**src/rtl/board_ctrl.sv**
```systemverilog
// Tic-tac-toe style board controller: cursor movement, mark placement, and a
// multi-cycle line scan around the last placed cell to detect wins and draws.
module board_ctrl #(
  parameter int ROWS    = 3,
  parameter int COLS    = 3,
  parameter int WIN_LEN = 3,
  localparam int AW     = $clog2(ROWS * COLS)
) (
  input  logic          clk,
  input  logic          btnCpuReset,
  input  logic          btnC,
  input  logic          btnU,
  input  logic          btnD,
  input  logic          btnL,
  input  logic          btnR,
  input  logic [AW-1:0] vga_addr,
  output logic [1:0]    vga_data,
  output logic [AW-1:0] cursor_addr,
  output logic          turn,
  output logic [1:0]    gameover,
  output logic          busy,
  output logic [1:0]    dbg_state
);

  localparam int N  = ROWS * COLS;
  localparam int RW = $clog2(ROWS);
  localparam int CW = $clog2(COLS);
  localparam int KW = $clog2(WIN_LEN + 1);
  localparam int DW = $clog2(2 * WIN_LEN);
  localparam int MW = $clog2(N + 1);

  localparam logic [1:0] S_IDLE = 2'd0;
  localparam logic [1:0] S_SCAN = 2'd1;
  localparam logic [1:0] S_EVAL = 2'd2;
  localparam logic [1:0] S_OVER = 2'd3;

  logic [1:0]    state_q, state_d;
  logic [1:0]    cells_q [N];
  logic [1:0]    cells_d [N];
  logic [RW-1:0] row_q, row_d, piv_row_q, piv_row_d;
  logic [CW-1:0] col_q, col_d, piv_col_q, piv_col_d;
  logic          turn_q, turn_d;
  logic [1:0]    over_q, over_d;
  logic [MW-1:0] moves_q, moves_d;
  logic [1:0]    vga_q, vga_d;
  logic [1:0]    dir_q, dir_d;
  logic          side_q, side_d;
  logic [KW-1:0] k_q, k_d;
  logic          alive_q, alive_d;
  logic [DW-1:0] dcnt_q, dcnt_d;
  logic          win_q, win_d;

  logic [AW-1:0] cur_idx, scan_idx;
  logic [1:0]    code, scan_cell;
  logic [DW-1:0] cnt_next;
  logic          on_board, hit, last_k;
  int            dr, dc, tr, tc;

  assign cur_idx     = AW'(int'(row_q) * COLS + int'(col_q));
  assign code        = turn_q ? 2'b10 : 2'b01;
  assign cursor_addr = cur_idx;
  assign turn        = turn_q;
  assign gameover    = over_q;
  assign busy        = (state_q != S_IDLE);
  assign vga_data    = vga_q;
  assign dbg_state   = state_q;

  // Cell probed this SCAN cycle: pivot + k * direction, negated on the second side.
  always_comb begin
    dr = 0;
    dc = 1;
    case (dir_q)
      2'd0:    begin dr = 0;  dc = 1; end
      2'd1:    begin dr = 1;  dc = 0; end
      2'd2:    begin dr = 1;  dc = 1; end
      default: begin dr = -1; dc = 1; end
    endcase
    if (side_q) begin
      dr = -dr;
      dc = -dc;
    end
    tr        = int'(piv_row_q) + dr * int'(k_q);
    tc        = int'(piv_col_q) + dc * int'(k_q);
    on_board  = (tr >= 0) && (tr < ROWS) && (tc >= 0) && (tc < COLS);
    scan_idx  = AW'(tr * COLS + tc);
    scan_cell = on_board ? cells_q[scan_idx] : 2'b00;
    hit       = alive_q && on_board && (scan_cell == code);
    cnt_next  = dcnt_q + DW'(hit);
    last_k    = (k_q == KW'(WIN_LEN - 1));
  end

  always_comb begin
    state_d   = state_q;
    cells_d   = cells_q;
    row_d     = row_q;
    col_d     = col_q;
    piv_row_d = piv_row_q;
    piv_col_d = piv_col_q;
    turn_d    = turn_q;
    over_d    = over_q;
    moves_d   = moves_q;
    dir_d     = dir_q;
    side_d    = side_q;
    k_d       = k_q;
    alive_d   = alive_q;
    dcnt_d    = dcnt_q;
    win_d     = win_q;
    vga_d     = (int'(vga_addr) < N) ? cells_q[vga_addr] : 2'b00;

    case (state_q)
      S_IDLE: begin
        if (btnC) begin
          if (cells_q[cur_idx] == 2'b00) begin
            cells_d[cur_idx] = code;
            moves_d   = moves_q + MW'(1);
            piv_row_d = row_q;
            piv_col_d = col_q;
            dir_d     = 2'd0;
            side_d    = 1'b0;
            k_d       = KW'(1);
            alive_d   = 1'b1;
            dcnt_d    = '0;
            win_d     = 1'b0;
            state_d   = S_SCAN;
          end
        end else if (btnU) begin
          row_d = (row_q == '0) ? RW'(ROWS - 1) : row_q - RW'(1);
        end else if (btnD) begin
          row_d = (row_q == RW'(ROWS - 1)) ? '0 : row_q + RW'(1);
        end else if (btnL) begin
          col_d = (col_q == '0) ? CW'(COLS - 1) : col_q - CW'(1);
        end else if (btnR) begin
          col_d = (col_q == CW'(COLS - 1)) ? '0 : col_q + CW'(1);
        end
      end
      S_SCAN: begin
        if (last_k && side_q) begin
          if (int'(cnt_next) + 1 >= WIN_LEN) win_d = 1'b1;
          dcnt_d  = '0;
          alive_d = 1'b1;
          side_d  = 1'b0;
          k_d     = KW'(1);
          if (dir_q == 2'd3) state_d = S_EVAL;
          else               dir_d   = dir_q + 2'd1;
        end else if (last_k) begin
          side_d  = 1'b1;
          k_d     = KW'(1);
          alive_d = 1'b1;
          dcnt_d  = cnt_next;
        end else begin
          k_d     = k_q + KW'(1);
          alive_d = hit;
          dcnt_d  = cnt_next;
        end
      end
      S_EVAL: begin
        if (win_q) begin
          over_d  = code;
          state_d = S_OVER;
        end else if (moves_q == MW'(N)) begin
          over_d  = 2'b11;
          state_d = S_OVER;
        end else begin
          turn_d  = ~turn_q;
          state_d = S_IDLE;
        end
      end
      default: begin
        if (btnC) begin
          for (int i = 0; i < N; i++) cells_d[i] = 2'b00;
          moves_d = '0;
          over_d  = 2'b00;
          turn_d  = 1'b0;
          row_d   = '0;
          col_d   = '0;
          state_d = S_IDLE;
        end
      end
    endcase
  end

  always_ff @(posedge clk or negedge btnCpuReset) begin
    if (!btnCpuReset) begin
      state_q   <= S_IDLE;
      for (int i = 0; i < N; i++) cells_q[i] <= 2'b00;
      row_q     <= '0;
      col_q     <= '0;
      piv_row_q <= '0;
      piv_col_q <= '0;
      turn_q    <= 1'b0;
      over_q    <= 2'b00;
      moves_q   <= '0;
      vga_q     <= 2'b00;
      dir_q     <= 2'd0;
      side_q    <= 1'b0;
      k_q       <= KW'(1);
      alive_q   <= 1'b1;
      dcnt_q    <= '0;
      win_q     <= 1'b0;
    end else begin
      state_q   <= state_d;
      cells_q   <= cells_d;
      row_q     <= row_d;
      col_q     <= col_d;
      piv_row_q <= piv_row_d;
      piv_col_q <= piv_col_d;
      turn_q    <= turn_d;
      over_q    <= over_d;
      moves_q   <= moves_d;
      vga_q     <= vga_d;
      dir_q     <= dir_d;
      side_q    <= side_d;
      k_q       <= k_d;
      alive_q   <= alive_d;
      dcnt_q    <= dcnt_d;
      win_q     <= win_d;
    end
  end

endmodule

```
**config.mk**
```make
export PLATFORM = asap7
export DESIGN_NAME = board_ctrl
export DESIGN_NICKNAME = d
export VERILOG_FILES = /design/src/rtl/board_ctrl.sv
export SDC_FILE = /design/constraint.sdc
export NUM_CORES = 1
export LEC_CHECK = 0
export ABC_AREA = 1
export BUFFER_PORTS_ARGS = -buffer_cell BUFx2_ASAP7_75t_R
export CORE_UTILIZATION = 36
export CORNER = BC
export DETAILED_ROUTE_END_ITERATION = 8
export SETUP_SLACK_MARGIN = 5.0
export SLEW_MARGIN = 20
export SYNTH_ARGS = -nofsm -noshare
export SYNTH_HDL_FRONTEND = slang
export SYNTH_SLANG_ARGS = --single-unit
```
**constraint.sdc**
```tcl
# times in ps, capacitances in fF
create_clock -name clk -period 660 [get_ports clk]
set_clock_uncertainty 5 [all_clocks]
set_input_delay 99 -clock clk [delete_from_list [all_inputs] [get_ports clk]]
set_output_delay 99 -clock clk [all_outputs]
set_load 0.5 [all_outputs]
```
## After elaboration in Yosys (flattened, before gate mapping)

Cells that the tools add are included.

| storage, ports and cells | value |
|---|---|
| register bits after elaboration | 47 |
| latch bits | 0 |
| bits in writable memories | 0 |
| ROM bits | 0 |
| output and inout bits | 12 |
| logic and storage cells | 196 |
| memories kept | 0 |

| cells by class | value |
|---|---|
| $add $sub $neg | 15 |
| $mul | 4 |
| divide/modulo/power cells | 0 |
| order comparisons | 10 |
| eq/ne operators | 24 |
| shift-type cells | 0 |
| muxes and demuxes | 81 |
| bitwise operators | 6 |
| reductions and logical operators | 32 |

Operator list:

| kind | count |
|---|---|
| $mux W2 | 37 |
| $add A3 B32 Y32 | 2 |
| $ge A32 B1 Y1 const B | 2 |
| $lt A32 B3 Y1 const B | 2 |
| $mul A32 B3 Y32 | 2 |
| $mux W32 | 2 |
| $neg A32 Y32 | 2 |
| $pmux W32 S2 | 1 |
| $mux W18 | 3 |
| $pmux W18 S2 | 1 |
| $mul A32 B3 Y4 const B | 1 |
| $bmux W2 S4 | 3 |
| $ne A2 B2 Y1 const B | 11 |
| $pmux W2 S2 | 5 |
| $bwmux W18 | 1 |
| $ge A5 B5 Y1 const B | 3 |
| $not A4 Y5 | 3 |
| $reduce_and A5 Y1 | 3 |
| $mux W1 | 14 |
| $eq A2 B2 Y1 const B | 6 |
| $mux W4 | 3 |
| $reduce_and A3 Y1 | 4 |
| $reduce_and A4 Y1 | 3 |
| $logic_not A2 Y1 | 5 |
| other kinds (28) | 53 |

## Longest topological paths before layout

Gate-level depths: netlist of run 1.

| depth | value |
|---|---|
| word-level depth | 22 |
| mapped depth | 26 |
| depth with buffers taken out | 25 |

## Worst setup path before layout of run 1

Ideal clock, no wire load.

| timing | value |
|---|---|
| kind | register to register |
| start | register dir_q[1] |
| end | register win_q |
| setup time | 15.3 ps |
| arrival | 479.1 ps |
| data required time | 639.7 ps |
| setup slack | 160.6 ps |
| stages on the path, launching flop included | 23 |
| buffers on the path | 1 |
| period minus slack after synthesis | 499.4 ps |
| cells stage by stage | DFFASRHQNx1 > BUFx6f > XOR2x1 > OAI21x1 > OAI21x1 > AOI21x1 > NOR2x1 > NAND2x1 > FAx1 > INVx1 > NAND3x1 > NAND2x1 > NOR2x1 > OAI21x1 > AOI21x1 > OAI21x1 > NAND2x2 > NOR2x1 > OAI21x1 > AOI211x1 > XOR2x2 > OAI21x1 > AOI21x1 |

| between the ends | value |
|---|---|
| word-level cells in the longest chain between the ends | 21 |
| elaborated cells between the ends (all ways) | 36 |
| classes of those cells | 7 x add/sub; 3 x mul; 5 x order compare; 4 x eq/ne; 8 x mux; 1 x bitwise; 8 x reduce/logical |

RTL lines:

| what | RTL line | source |
|---|---|---|
| from (decl) | 46 | `logic [1:0] dir_q, dir_d;` |
| from (signal assigned) | 211 | `dir_q <= dir_d;` |
| $eq A2 B1 Y1 or $eq A2 B2 Y1 (tied branches) | 72 | `case (dir_q)` |
| $reduce_or A2 Y1 (no line) | -- |  |
| $pmux W32 S2 | 72 |  |
| $neg A32 Y32 | 79 | `dr = -dr;` |
| $mux W32 | 78 | `if (side_q) begin` |
| $mul A32 B3 Y32 | 82 | `tr = int'(piv_row_q) + dr * int'(k_q);` |
| $add A3 B32 Y32 | 82 |  |
| $mul A32 B3 Y4 | 85 | `scan_idx = AW'(tr * COLS + tc);` |
| [... 5 more ...] | -- |  |
| $mux W2 | 86 | `scan_cell = on_board ? cells_q[scan_idx] : 2'b00;` |
| $eq A2 B2 Y1 | 87 | `hit = alive_q && on_board && (scan_cell == code);` |
| $logic_and A1 B1 Y1 * | 87 |  |
| $add A3 B1 Y3 * | 88 | `cnt_next = dcnt_q + DW'(hit);` |
| $add A3 B1 Y4 * | 138 | `if (int'(cnt_next) + 1 >= WIN_LEN) win_d = 1'b1;` |
| $ge A4 B2 Y1 * | 138 |  |
| $ne A2 B2 Y1 (no line) * | -- |  |
| $reduce_and A5 Y1 (no line) * | -- |  |
| to (signal assigned) | 216 | `win_q <= win_d;` |
| to (decl) | 51 | `logic win_q, win_d;` |

Every way passes the cells marked *; elsewhere a longest branch is shown, timed or not. The select of a mux whose other input is x is not followed.
A chain may end at the register's enable or synchronous reset.

## Final worst setup path of run 1

| timing | value |
|---|---|
| start | register dir_q[0] |
| end | register win_q |

The elaborated chain is that of the path after synthesis.

==> results of run 1 <==
[cell families after synthesis]
kind of cell | Yosys count
compound gates | 168
fa+ha+maj | 4
buf+inv | 106
other cells | 1
flops | 47
xor+xnor | 11
simple gates | 148
[stage by stage]
| step | hold slack [ps] | utilization | cells |
|---|---|---|---|
| 3_5_place_dp | 35.1 | 0.396 | 635 |
| 3_3_place_gp | 35.4 | 0.396 | 635 |
| 6_report | 34.9 | 0.399 | 641 |
| 5_1_grt | 36.0 | 0.399 | 641 |
| 4_1_cts | 35.6 | 0.399 | 641 |
| 2_1_floorplan | 32.9 | - | 531 |
[state kept, by name, summed over array words and instances (netlist names)]
name / cells
cells_q: 18
moves_q: 4
dcnt_q: 3
col_q: 2
dbg_state: 2
dir_q: 2
gameover: 2
k_q: 2
piv_col_q: 2
piv_row_q: 2
row_q: 2
vga_data: 2
alive_q: 1
side_q: 1
turn: 1
win_q: 1
[synth_stat cells, types with 3 or more instances]
cell / instances
OA211x2: 4
AND3x1: 23
AO21x1: 62
AND2x2: 21
OA21x2: 18
BUFx2: 7
NAND2x2: 3
AO22x1: 7
OAI21x1: 38
FAx1: 4
INVx1: 90
OR3x1: 3
BUFx6f: 3
XOR2x2: 7
NAND2x1: 34
NAND3x1: 10
NOR3x1: 7
AOI21x1: 14
NOR2x1: 38
AO32x1: 19
DFFASRHQNx1: 47
[worst register-to-register path: stages (launching register included)]
cell         delay (ps)
DFFASRHQNx1          73
XOR2x1               33
OAI21x1              26
OAI21x1              13
AOI21x1              14
NOR2x1               18
NAND2x1              16
FAx1                 60
INVx1                29
NAND3x1              23
NAND3x1              36
NAND3x2              13
AOI21x1              37
OAI21x1              26
NAND2x2              21
NOR2x1               14
OAI21x1              14
AOI211x1             24
XOR2x2               32
OAI21x1               8
AOI21x1               9
[cell type report]
cell class | count | share of cell area
multi-input combinational | 331 | 0.550
sequential | 47 | 0.276
inverter | 94 | 0.0662
tap | 94 | 0.0425
tie | 47 | 0.0318
timing repair buffer | 22 | 0.0248
clock buffer | 6 | 0.00903
[worst min path at each step]
stage | cells after the start | to | slack (ps)
after floorplan | 1 | vga_data[0] | 33
after global placement | 1 | win_q | 35
after detailed placement | 1 | win_q | 35
after CTS | 1 | vga_data[1] | 36
after global routing | 1 | vga_data[1] | 36
final | 1 | vga_data[1] | 35
[per-layer routing]
layer	part of all wire	GRT usage	vias to the layer above
M7	0	0	-
M6	0	0	0
M5	0.021	0.0161	0
M4	0.061	0.0116	19
M3	0.53	0.146	188
M2	0.39	0.156	2379
M1	-	-	1690
==> results.yml, run 1 <==
outcome:
  status: "completed"
die:
  coreArea_um2: 162
  fp.dieW_um: 14.8
  initial_utilization: 0.364
  rows: 47
  fp.dieArea_um2: 219
  io_pins: 23
  die_h_um: 14.8
critical_path:
  reg2reg_depth: 20
  crit_required_ps: 685
  path_cells: "XOR2x1 -> OAI21x1 -> OAI21x1 -> AOI21x1 -> NOR2x1 -> NAND2x1 -> FAx1 -> INVx1 -> NAND3x1 -> NAND3x1 -> NAND3x2 -> AOI21x1 -> OAI21x1 -> NAND2x2 -> NOR2x1 -> OAI21x1 -> AOI211x1 -> XOR2x2 -> OAI21x1 -> AOI21x1"
  crit_path_start_kind: "flop"
  r2r-end: "win_q"
  endpoint: "win_q"
  crit_buf_inv: 1
  max_stage_delay_ps: 73
  worst-path-stages: 20
  cp_common_cell: "OAI21x1"
  cp-end-kind: "flop"
  cpLargestDelayFamily: "compound AO/OA/AOI/OAI gates"
  crit_type: "reg2reg"
  critPathLaunch: "dir_q[0]"
  worstPathArrival_ps: 582
  r2r_setup_slack_ps: 102
  cp_slowest_cell: "DFFASRHQNx1"
  worstPathMaxFanout: 8
  r2r_start: "dir_q[0]"
synth:
  synth.distinct_cells: 40
  synth_area_per_cell_um2: 0.121
  yosysTopAreaCellShare: 0.303
  synth_comb_area_leader: "compound AO/OA/AOI/OAI gates"
  ys_seq_elements: 47
  ys_seq_area_frac: 0.303
  syn_inst: 485
  synthTopCellsByArea: "DFFASRHQNx1, AO21x1, OAI21x1"
  synth_largest_area_cell: "DFFASRHQNx1"
  ys.flop_type: "DFFASRHQNx1"
  synth_xor_area_frac: 0.0305
  ys_async_sr_fraction: 1.00
  synth_adder_area_share: 0.0139
  synth_compound_area_frac: 0.303
  netlist_area_um2: 58.9
  synthSimpleGateAreaFrac: 0.255
  yosys_warnings: 1
cells_and_area:
  diodes: 0
  final_common_cell: "INVx1"
  design_area_um2: 64.6
  multi_input_area_um2: 35.5
  final_cell_mix: "INVx1, AO21x1, DFFASRHQNx1, TIEHIx1"
  regArea_um2: 17.8
  fill_cells: 806
  drive_gt1_frac: 0.172
  syn_to_final_growth_pct: 9.63
  nets: 563
routing:
  wl_m3_um: 615
  post-route-drc-count: 0
  wl_um: 1170
  drt-m2-wl_um: 456
  wl_per_cell_um: 1.82
  routed_via_density: 6.67
  firstDrtPassIters: 3
  wl_m4_um: 71
  drtAntennaViolNets: 0
  drt_iter0_drc: 78
  vias: 4276
sta:
  slew_headroom: 0.460
  hold_viol: 0
  timing.fmax_mhz: 1790
  drv_slew: 0
  setup_tns_ps: 0
  min_period_over_period: 0.845
  timing.final.ws_setup_ps: 102
  rsz0062_at_grt: "false"
  setup_viol: 0
  fin_crit_ps: 558
  tightest_slew_ps: 173
cts:
  cts-buffers-inserted: 5
  clock_latency_ps: 43
  cts_setup_buffers: 0
  hold_buffers: 0
  cts_tree: "built"
  clockBufferDepth: 2
  clkTransAtPathRegs_ps: 19
  cts.sinks: 47
  ctsResizeCount: 0
  clock-root-buffer: "BUFx4"
  htreeDepth: 2
placed_design:
  pre_cts_ws_ps: 103
  portBuffers: 22
  place_area_um2: 64.0
  place.gp.congestion: 0.550
  hpwlAfterDp_um: 932
grt:
  grt_first_pass_wirelength_um: 1930
  gr-usage-all-layers: 0.0683
  grt-ovfl-total: 0
  grt_pass1_vias: 3969
  grt_max_degree: 48
hold_path:
  min_path_type: "reg2reg"
  worstHoldStart: "cells_q[1]"
flow_run:
  maxCapViolations: 0
Power of run 1 is not shown: default switching activity piles up to over one toggle a cycle in this logic, so the estimate is an artifact.
==> inputs of run 2 (changes only) <==
--- a/config.mk
+++ b/config.mk
@@ -5,7 +5,7 @@
 export SDC_FILE = /design/constraint.sdc
 export NUM_CORES = 1
 export LEC_CHECK = 0
-export ABC_AREA = 1
+export ABC_AREA = 0
 export BUFFER_PORTS_ARGS = -buffer_cell BUFx2_ASAP7_75t_R
 export CORE_UTILIZATION = 36
 export CORNER = BC
==> constraint.sdc (replaced) <==
# times in ps, capacitances in fF
create_clock -name clk -period 525 [get_ports clk]
set_clock_uncertainty 5 [all_clocks]
set_input_delay 78.75 -clock clk [delete_from_list [all_inputs] [get_ports clk]]
set_output_delay 78.75 -clock clk [all_outputs]
set_load 0.5 [all_outputs]
==> run 2 against run 1 <==
  * Synthesized cell count down 6.4%
  * Register-to-register slack worse by 87 ps
  * Count of clock-buffer cells in the layout up 1
  * Critical path depth down 2
  * Setup slack worse by 87 ps
  * Synthesized area down 1.2%
  * Fmax up 9.4%
  * First-iteration DRC count up 77%
  * Cell count down 3.9%
  * Core utilization up 1.5 points
  * Sequential cell count unchanged
  * Largest cell class unchanged
==> results.yml, run 2 <==
sta:
  fin_crit_ps: 510
  tightest_slew_ps: 172
  setup_tns_ps: 0
  timing.hold.ws_ps: 34.4
  hold_viol: 0
  slew_headroom: 0.463
  drv_slew: 0
  min_period_over_period: 0.971
  timing.fmax_mhz: 1960
  setup_viol: 0
  rsz0062_at_grt: "false"
  timing.final.ws_setup_ps: 15.4
cts:
  htreeDepth: 2
  clockBufferDepth: 2
  hold_buffers: 0
  clock_latency_ps: 44
  clkTransAtPathRegs_ps: 22
  clock-root-buffer: "BUFx4"
  cts_tree: "built"
  cts-buffers-inserted: 5
  ctsResizeCount: 0
  cts.sinks: 47
critical_path:
  crit_path_start_kind: "flop"
  crit_type: "reg2reg"
  worstPathArrival_ps: 546
  max_stage_delay_ps: 60
  crit_required_ps: 561
  worstPathMaxFanout: 7
  cpLargestDelayFamily: "compound AO/OA/AOI/OAI gates"
  cp_slowest_cell: "DFFASRHQNx1"
  path_cells: "NOR3x2 -> AOI211x1 -> AO31x2 -> AOI21x1 -> OR3x1 -> FAx1 -> BUFx3 -> XNOR2x2 -> NOR2x1 -> AO32x1 -> OR5x1 -> AO21x2 -> AO22x2 -> OA211x2 -> AOI22x1 -> BUFx3 -> NOR2x1 -> AO221x2"
  crit_buf_inv: 2
  cp-end-kind: "flop"
routing:
  drt-m2-wl_um: 489
  firstDrtPassIters: 4
  wl_m4_um: 63
  wl_um: 1220
  wl_per_cell_um: 1.98
  vias: 4385
  routed_via_density: 7.12
  drt_iter0_drc: 138
  top_layer: "M5"
  post-route-drc-count: 0
  wl_m3_um: 641
  drtAntennaViolNets: 0
synth:
  yosysMostFrequentCell: "INVx1"
  ys.flop_type: "DFFASRHQNx1"
  synth_area_per_cell_um2: 0.128
  ys_seq_elements: 47
  netlist_top_cells_count: "INVx1, DFFASRHQNx1, NAND2x1"
  netlist_area_um2: 58.2
  yosys_warnings: 1
  ys_seq_area_frac: 0.306
  yosysTopAreaCellShare: 0.306
  synth.distinct_cells: 49
  syn_inst: 454
  synth_largest_area_cell: "DFFASRHQNx1"
  ys_async_sr_fraction: 1.00
  synthTopCellsByArea: "DFFASRHQNx1, NAND2x1, AND3x1"
die:
  initial_utilization: 0.371
  die_h_um: 14.7
  coreArea_um2: 157
  rows: 46
  fp.dieW_um: 14.7
  fp.dieArea_um2: 217
  io_pins: 23
placed_design:
  place.gp.congestion: 0.609
  portBuffers: 22
  hpwlAfterDp_um: 949
  pre_cts_ws_ps: 14.5
cells_and_area:
  syn_to_final_growth_pct: 11.7
  nets: 538
  top_register: "cells_q"
  final_common_cell: "INVx1"
  largestRegisters: "cells_q (18), moves_q (4), dcnt_q (3)"
  final_cell_mix: "INVx1, DFFASRHQNx1, TIEHIx1, NAND2x1"
  largest_register_ffs: 18
  diodes: 0
  fin_util: 0.414
  drive_gt1_frac: 0.252
grt:
  grt_max_degree: 48
  grt_pass1_vias: 4038
  grt_first_pass_wirelength_um: 1940
  gr-usage-all-layers: 0.0690
  grt-ovfl-total: 0
flow_run:
  maxCapViolations: 0
outcome:
  status: "completed"
hold_path:
  min_path_type: "reg2reg"
[run 2: through the flow]
step / std cells / cell area (um^2)
after floorplan: 500 / 60.2
after global placement: 601 / 63.3
after detailed placement: 601 / 63.3
after CTS: 609 / 64.3
after global routing: 616 / 65.0
final: 616 / 65.0
[run 2: timing repair]
item,4_1_cts,5_1_grt
setup endpoints to repair,0,4
setup buffers,0,7
endpoints found under the hold margin,0,0
[run 2: area by class of cell]
class | count | area [um^2]
clock buffer | 7 | 0.860
clock inverter | 1 | 0.0875
fill | 827 | 91.9
inverter | 59 | 2.67
multi-input combinational | 326 | 35.8
sequential | 47 | 17.8
tap | 92 | 2.68
tie | 47 | 2.06
timing repair buffer | 37 | 3.03
[run 2: logic make-up (layout without fill, tap and decap cells)]
| family | count (synthesis) | after routing | synth area share |
|---|---|---|---|
| adder cells (fa/ha/maj) | 4 | 4 | 0.0140 |
| other | 1 | 47 | 0.000752 |
| AO/OA/AOI/OAI | 138 | 138 | 0.280 |
| buffers and inverters | 80 | 104 | 0.0779 |
| AND/OR/NAND/NOR | 168 | 168 | 0.277 |
| XOR/XNOR | 16 | 16 | 0.0443 |
| flip-flops | 47 | 47 | 0.306 |
[run 2: final timing paths]
kind	startpoint	end	slack [ps]	cells after the start
worst max register to register	side_q	dcnt_q[2]	15	18
worst min-delay path	cells_q[0]	cells_q[0]	34	1
worst max-delay path	side_q	dcnt_q[2]	15	18
max in group asynchronous	btnCpuReset	k_q[0]	385	1
min in group asynchronous	btnCpuReset	cells_q[3]	53	1
worst min register to register	cells_q[0]	cells_q[0]	34	1
[run 2: per-layer routing]
layer,up-vias,GRT usage
M2,2480,0.159
M5,0,0.0154
M6,0,0
M3,187,0.149
M7,-,0
M1,1697,-
M4,21,0.00889
Power of run 2 is left out for the same reason.
==> inputs of run 3 (changes only) <==
--- a/config.mk
+++ b/config.mk
@@ -10,6 +10,8 @@
 export CORE_UTILIZATION = 36
 export CORNER = BC
 export DETAILED_ROUTE_END_ITERATION = 8
+export GPL_TIMING_DRIVEN = 0
+export RECOVER_POWER = 100
 export SETUP_SLACK_MARGIN = 5.0
 export SLEW_MARGIN = 20
 export SYNTH_ARGS = -nofsm -noshare
==> run 3 against run 2 <==
  * Sequential share of layout area fell by 0.44 points
  * Count of clock-buffer cells in the layout stayed put
  * First-iteration DRC count rose by 24%
  * Register-to-register slack better by 5 ps
  * Cell count grew 1.9%
  * Design area rose by 1.6%
  * Via count up 0.89%
  * Fmax increased by 0.95%
  * Critical path depth grew 1
  * Critical path type unchanged
==> results.yml, run 3 (same netlist as run 2, synthesis figures left out) <==
cts:
  clock-root-buffer: "BUFx4"
  cts_tree: "built"
  cts.sinks: 47
  hold_buffers: 0
  clockBufferDepth: 2
  ctsResizeCount: 0
  htreeDepth: 2
  cts-buffers-inserted: 5
  clkTransAtPathRegs_ps: 22
  clock_latency_ps: 45
grt:
  gr-usage-all-layers: 0.0668
  grt_pass1_vias: 4019
  grt_max_degree: 48
  grt-ovfl-total: 0
  grt_first_pass_wirelength_um: 1900
die:
  io_pins: 23
  fp.dieW_um: 14.7
  fp.dieArea_um2: 217
  rows: 46
  coreArea_um2: 157
  die_h_um: 14.7
  initial_utilization: 0.371
hold_path:
  worstHoldStart: "cells_q[0]"
  min_path_type: "reg2reg"
critical_path:
  crit_path_start_kind: "flop"
  crit_required_ps: 551
  worstPathMaxFanout: 8
  crit_type: "reg2reg"
  cp-end-kind: "flop"
  r2r_start: "side_q"
  worstPathArrival_ps: 531
  critPathLaunch: "side_q"
cells_and_area:
  largestRegisters: "cells_q (18), moves_q (4), dcnt_q (3)"
  final_cell_mix: "INVx1, DFFASRHQNx1, TIEHIx1, BUFx2, NAND2x1"
  largest_register_ffs: 18
  diodes: 0
  syn_to_final_growth_pct: 13.5
  final_common_cell: "INVx1"
  nets: 550
  top_register: "cells_q"
  drive_gt1_frac: 0.269
routing:
  firstDrtPassIters: 4
  vias: 4424
  post-route-drc-count: 0
  drt_iter0_drc: 171
  drtAntennaViolNets: 0
  wl_um: 1160
  wl_per_cell_um: 1.84
  routed_via_density: 7.04
sta:
  rsz0062_at_grt: "false"
  fin_crit_ps: 505
  setup_viol: 0
  timing.hold.ws_ps: 34.7
  min_period_over_period: 0.961
  tightest_slew_ps: 165
  drv_slew: 0
  hold_viol: 0
  timing.fmax_mhz: 1980
  slew_headroom: 0.484
  timing.final.ws_setup_ps: 20.2
placed_design:
  pre_cts_ws_ps: -33.4
  place.gp.congestion: 0.547
  hpwlAfterDp_um: 922
  portBuffers: 21
flow_run:
  maxCapViolations: 0
outcome:
  status: "completed"
[run 3: through the flow]
stage | utilization | std cells | TNS (ps) | area (um^2)
final | 0.421 | 628 | 0 | 66.1
after global routing | 0.421 | 628 | 0 | 66.1
after CTS | 0.418 | 623 | 0 | 65.6
after detailed placement | 0.411 | 613 | -116 | 64.4
after global placement | 0.411 | 613 | -99.9 | 64.4
after floorplan | - | 500 | 0 | 60.2
[run 3: what timing repair did]
item	CTS	global route
setup buffers	2	5
setup endpoints to repair	5	2
endpoints found under the hold margin	0	0
pin swaps	1	1
[run 3: final timing paths]
check                             end  slack [ps]  cells past startpoint
min in group asynchronous  cells_q[7]          55                      1
max reg2reg                     win_q          20                     19
max                             win_q          20                     19
max in group asynchronous      k_q[0]         390                      1
min reg2reg                cells_q[0]          35                      1
min                        cells_q[0]          35                      1
[run 3: routing by layer]
layer,wire [um],global-route usage,vias up
M7,0,0,-
M6,0,0,0
M5,26,0.0174,0
M4,56,0.00889,28
M3,617,0.142,165
M2,457,0.154,2510
M1,-,-,1721
[run 3: area by class of cell]
class / instances / area (um^2)
fill: 810 / 90.9
inverter: 59 / 2.67
tap: 92 / 2.68
clock inverter: 1 / 0.0729
clock buffer: 7 / 0.919
multi-input combinational: 326 / 35.8
timing repair buffer: 28 / 2.17
sequential: 47 / 17.8
tie: 47 / 2.06
buffer: 21 / 1.87
[run 3: critical path, stage by stage (launching register included)]
cell	delay [ps]
DFFASRHQNx1	44
BUFx6f	17
INVx2	10
OR3x1	23
AO31x2	22
AND3x4	26
OR3x1	25
FAx1	30
BUFx2	21
BUFx3	16
AND3x1	12
OA211x2	27
OA21x2	20
OR5x1	42
AO21x2	28
AO22x2	22
OA211x2	32
AOI22x1	21
OA211x2	27
OA21x2	16
Power of run 3 is left out for the same reason.
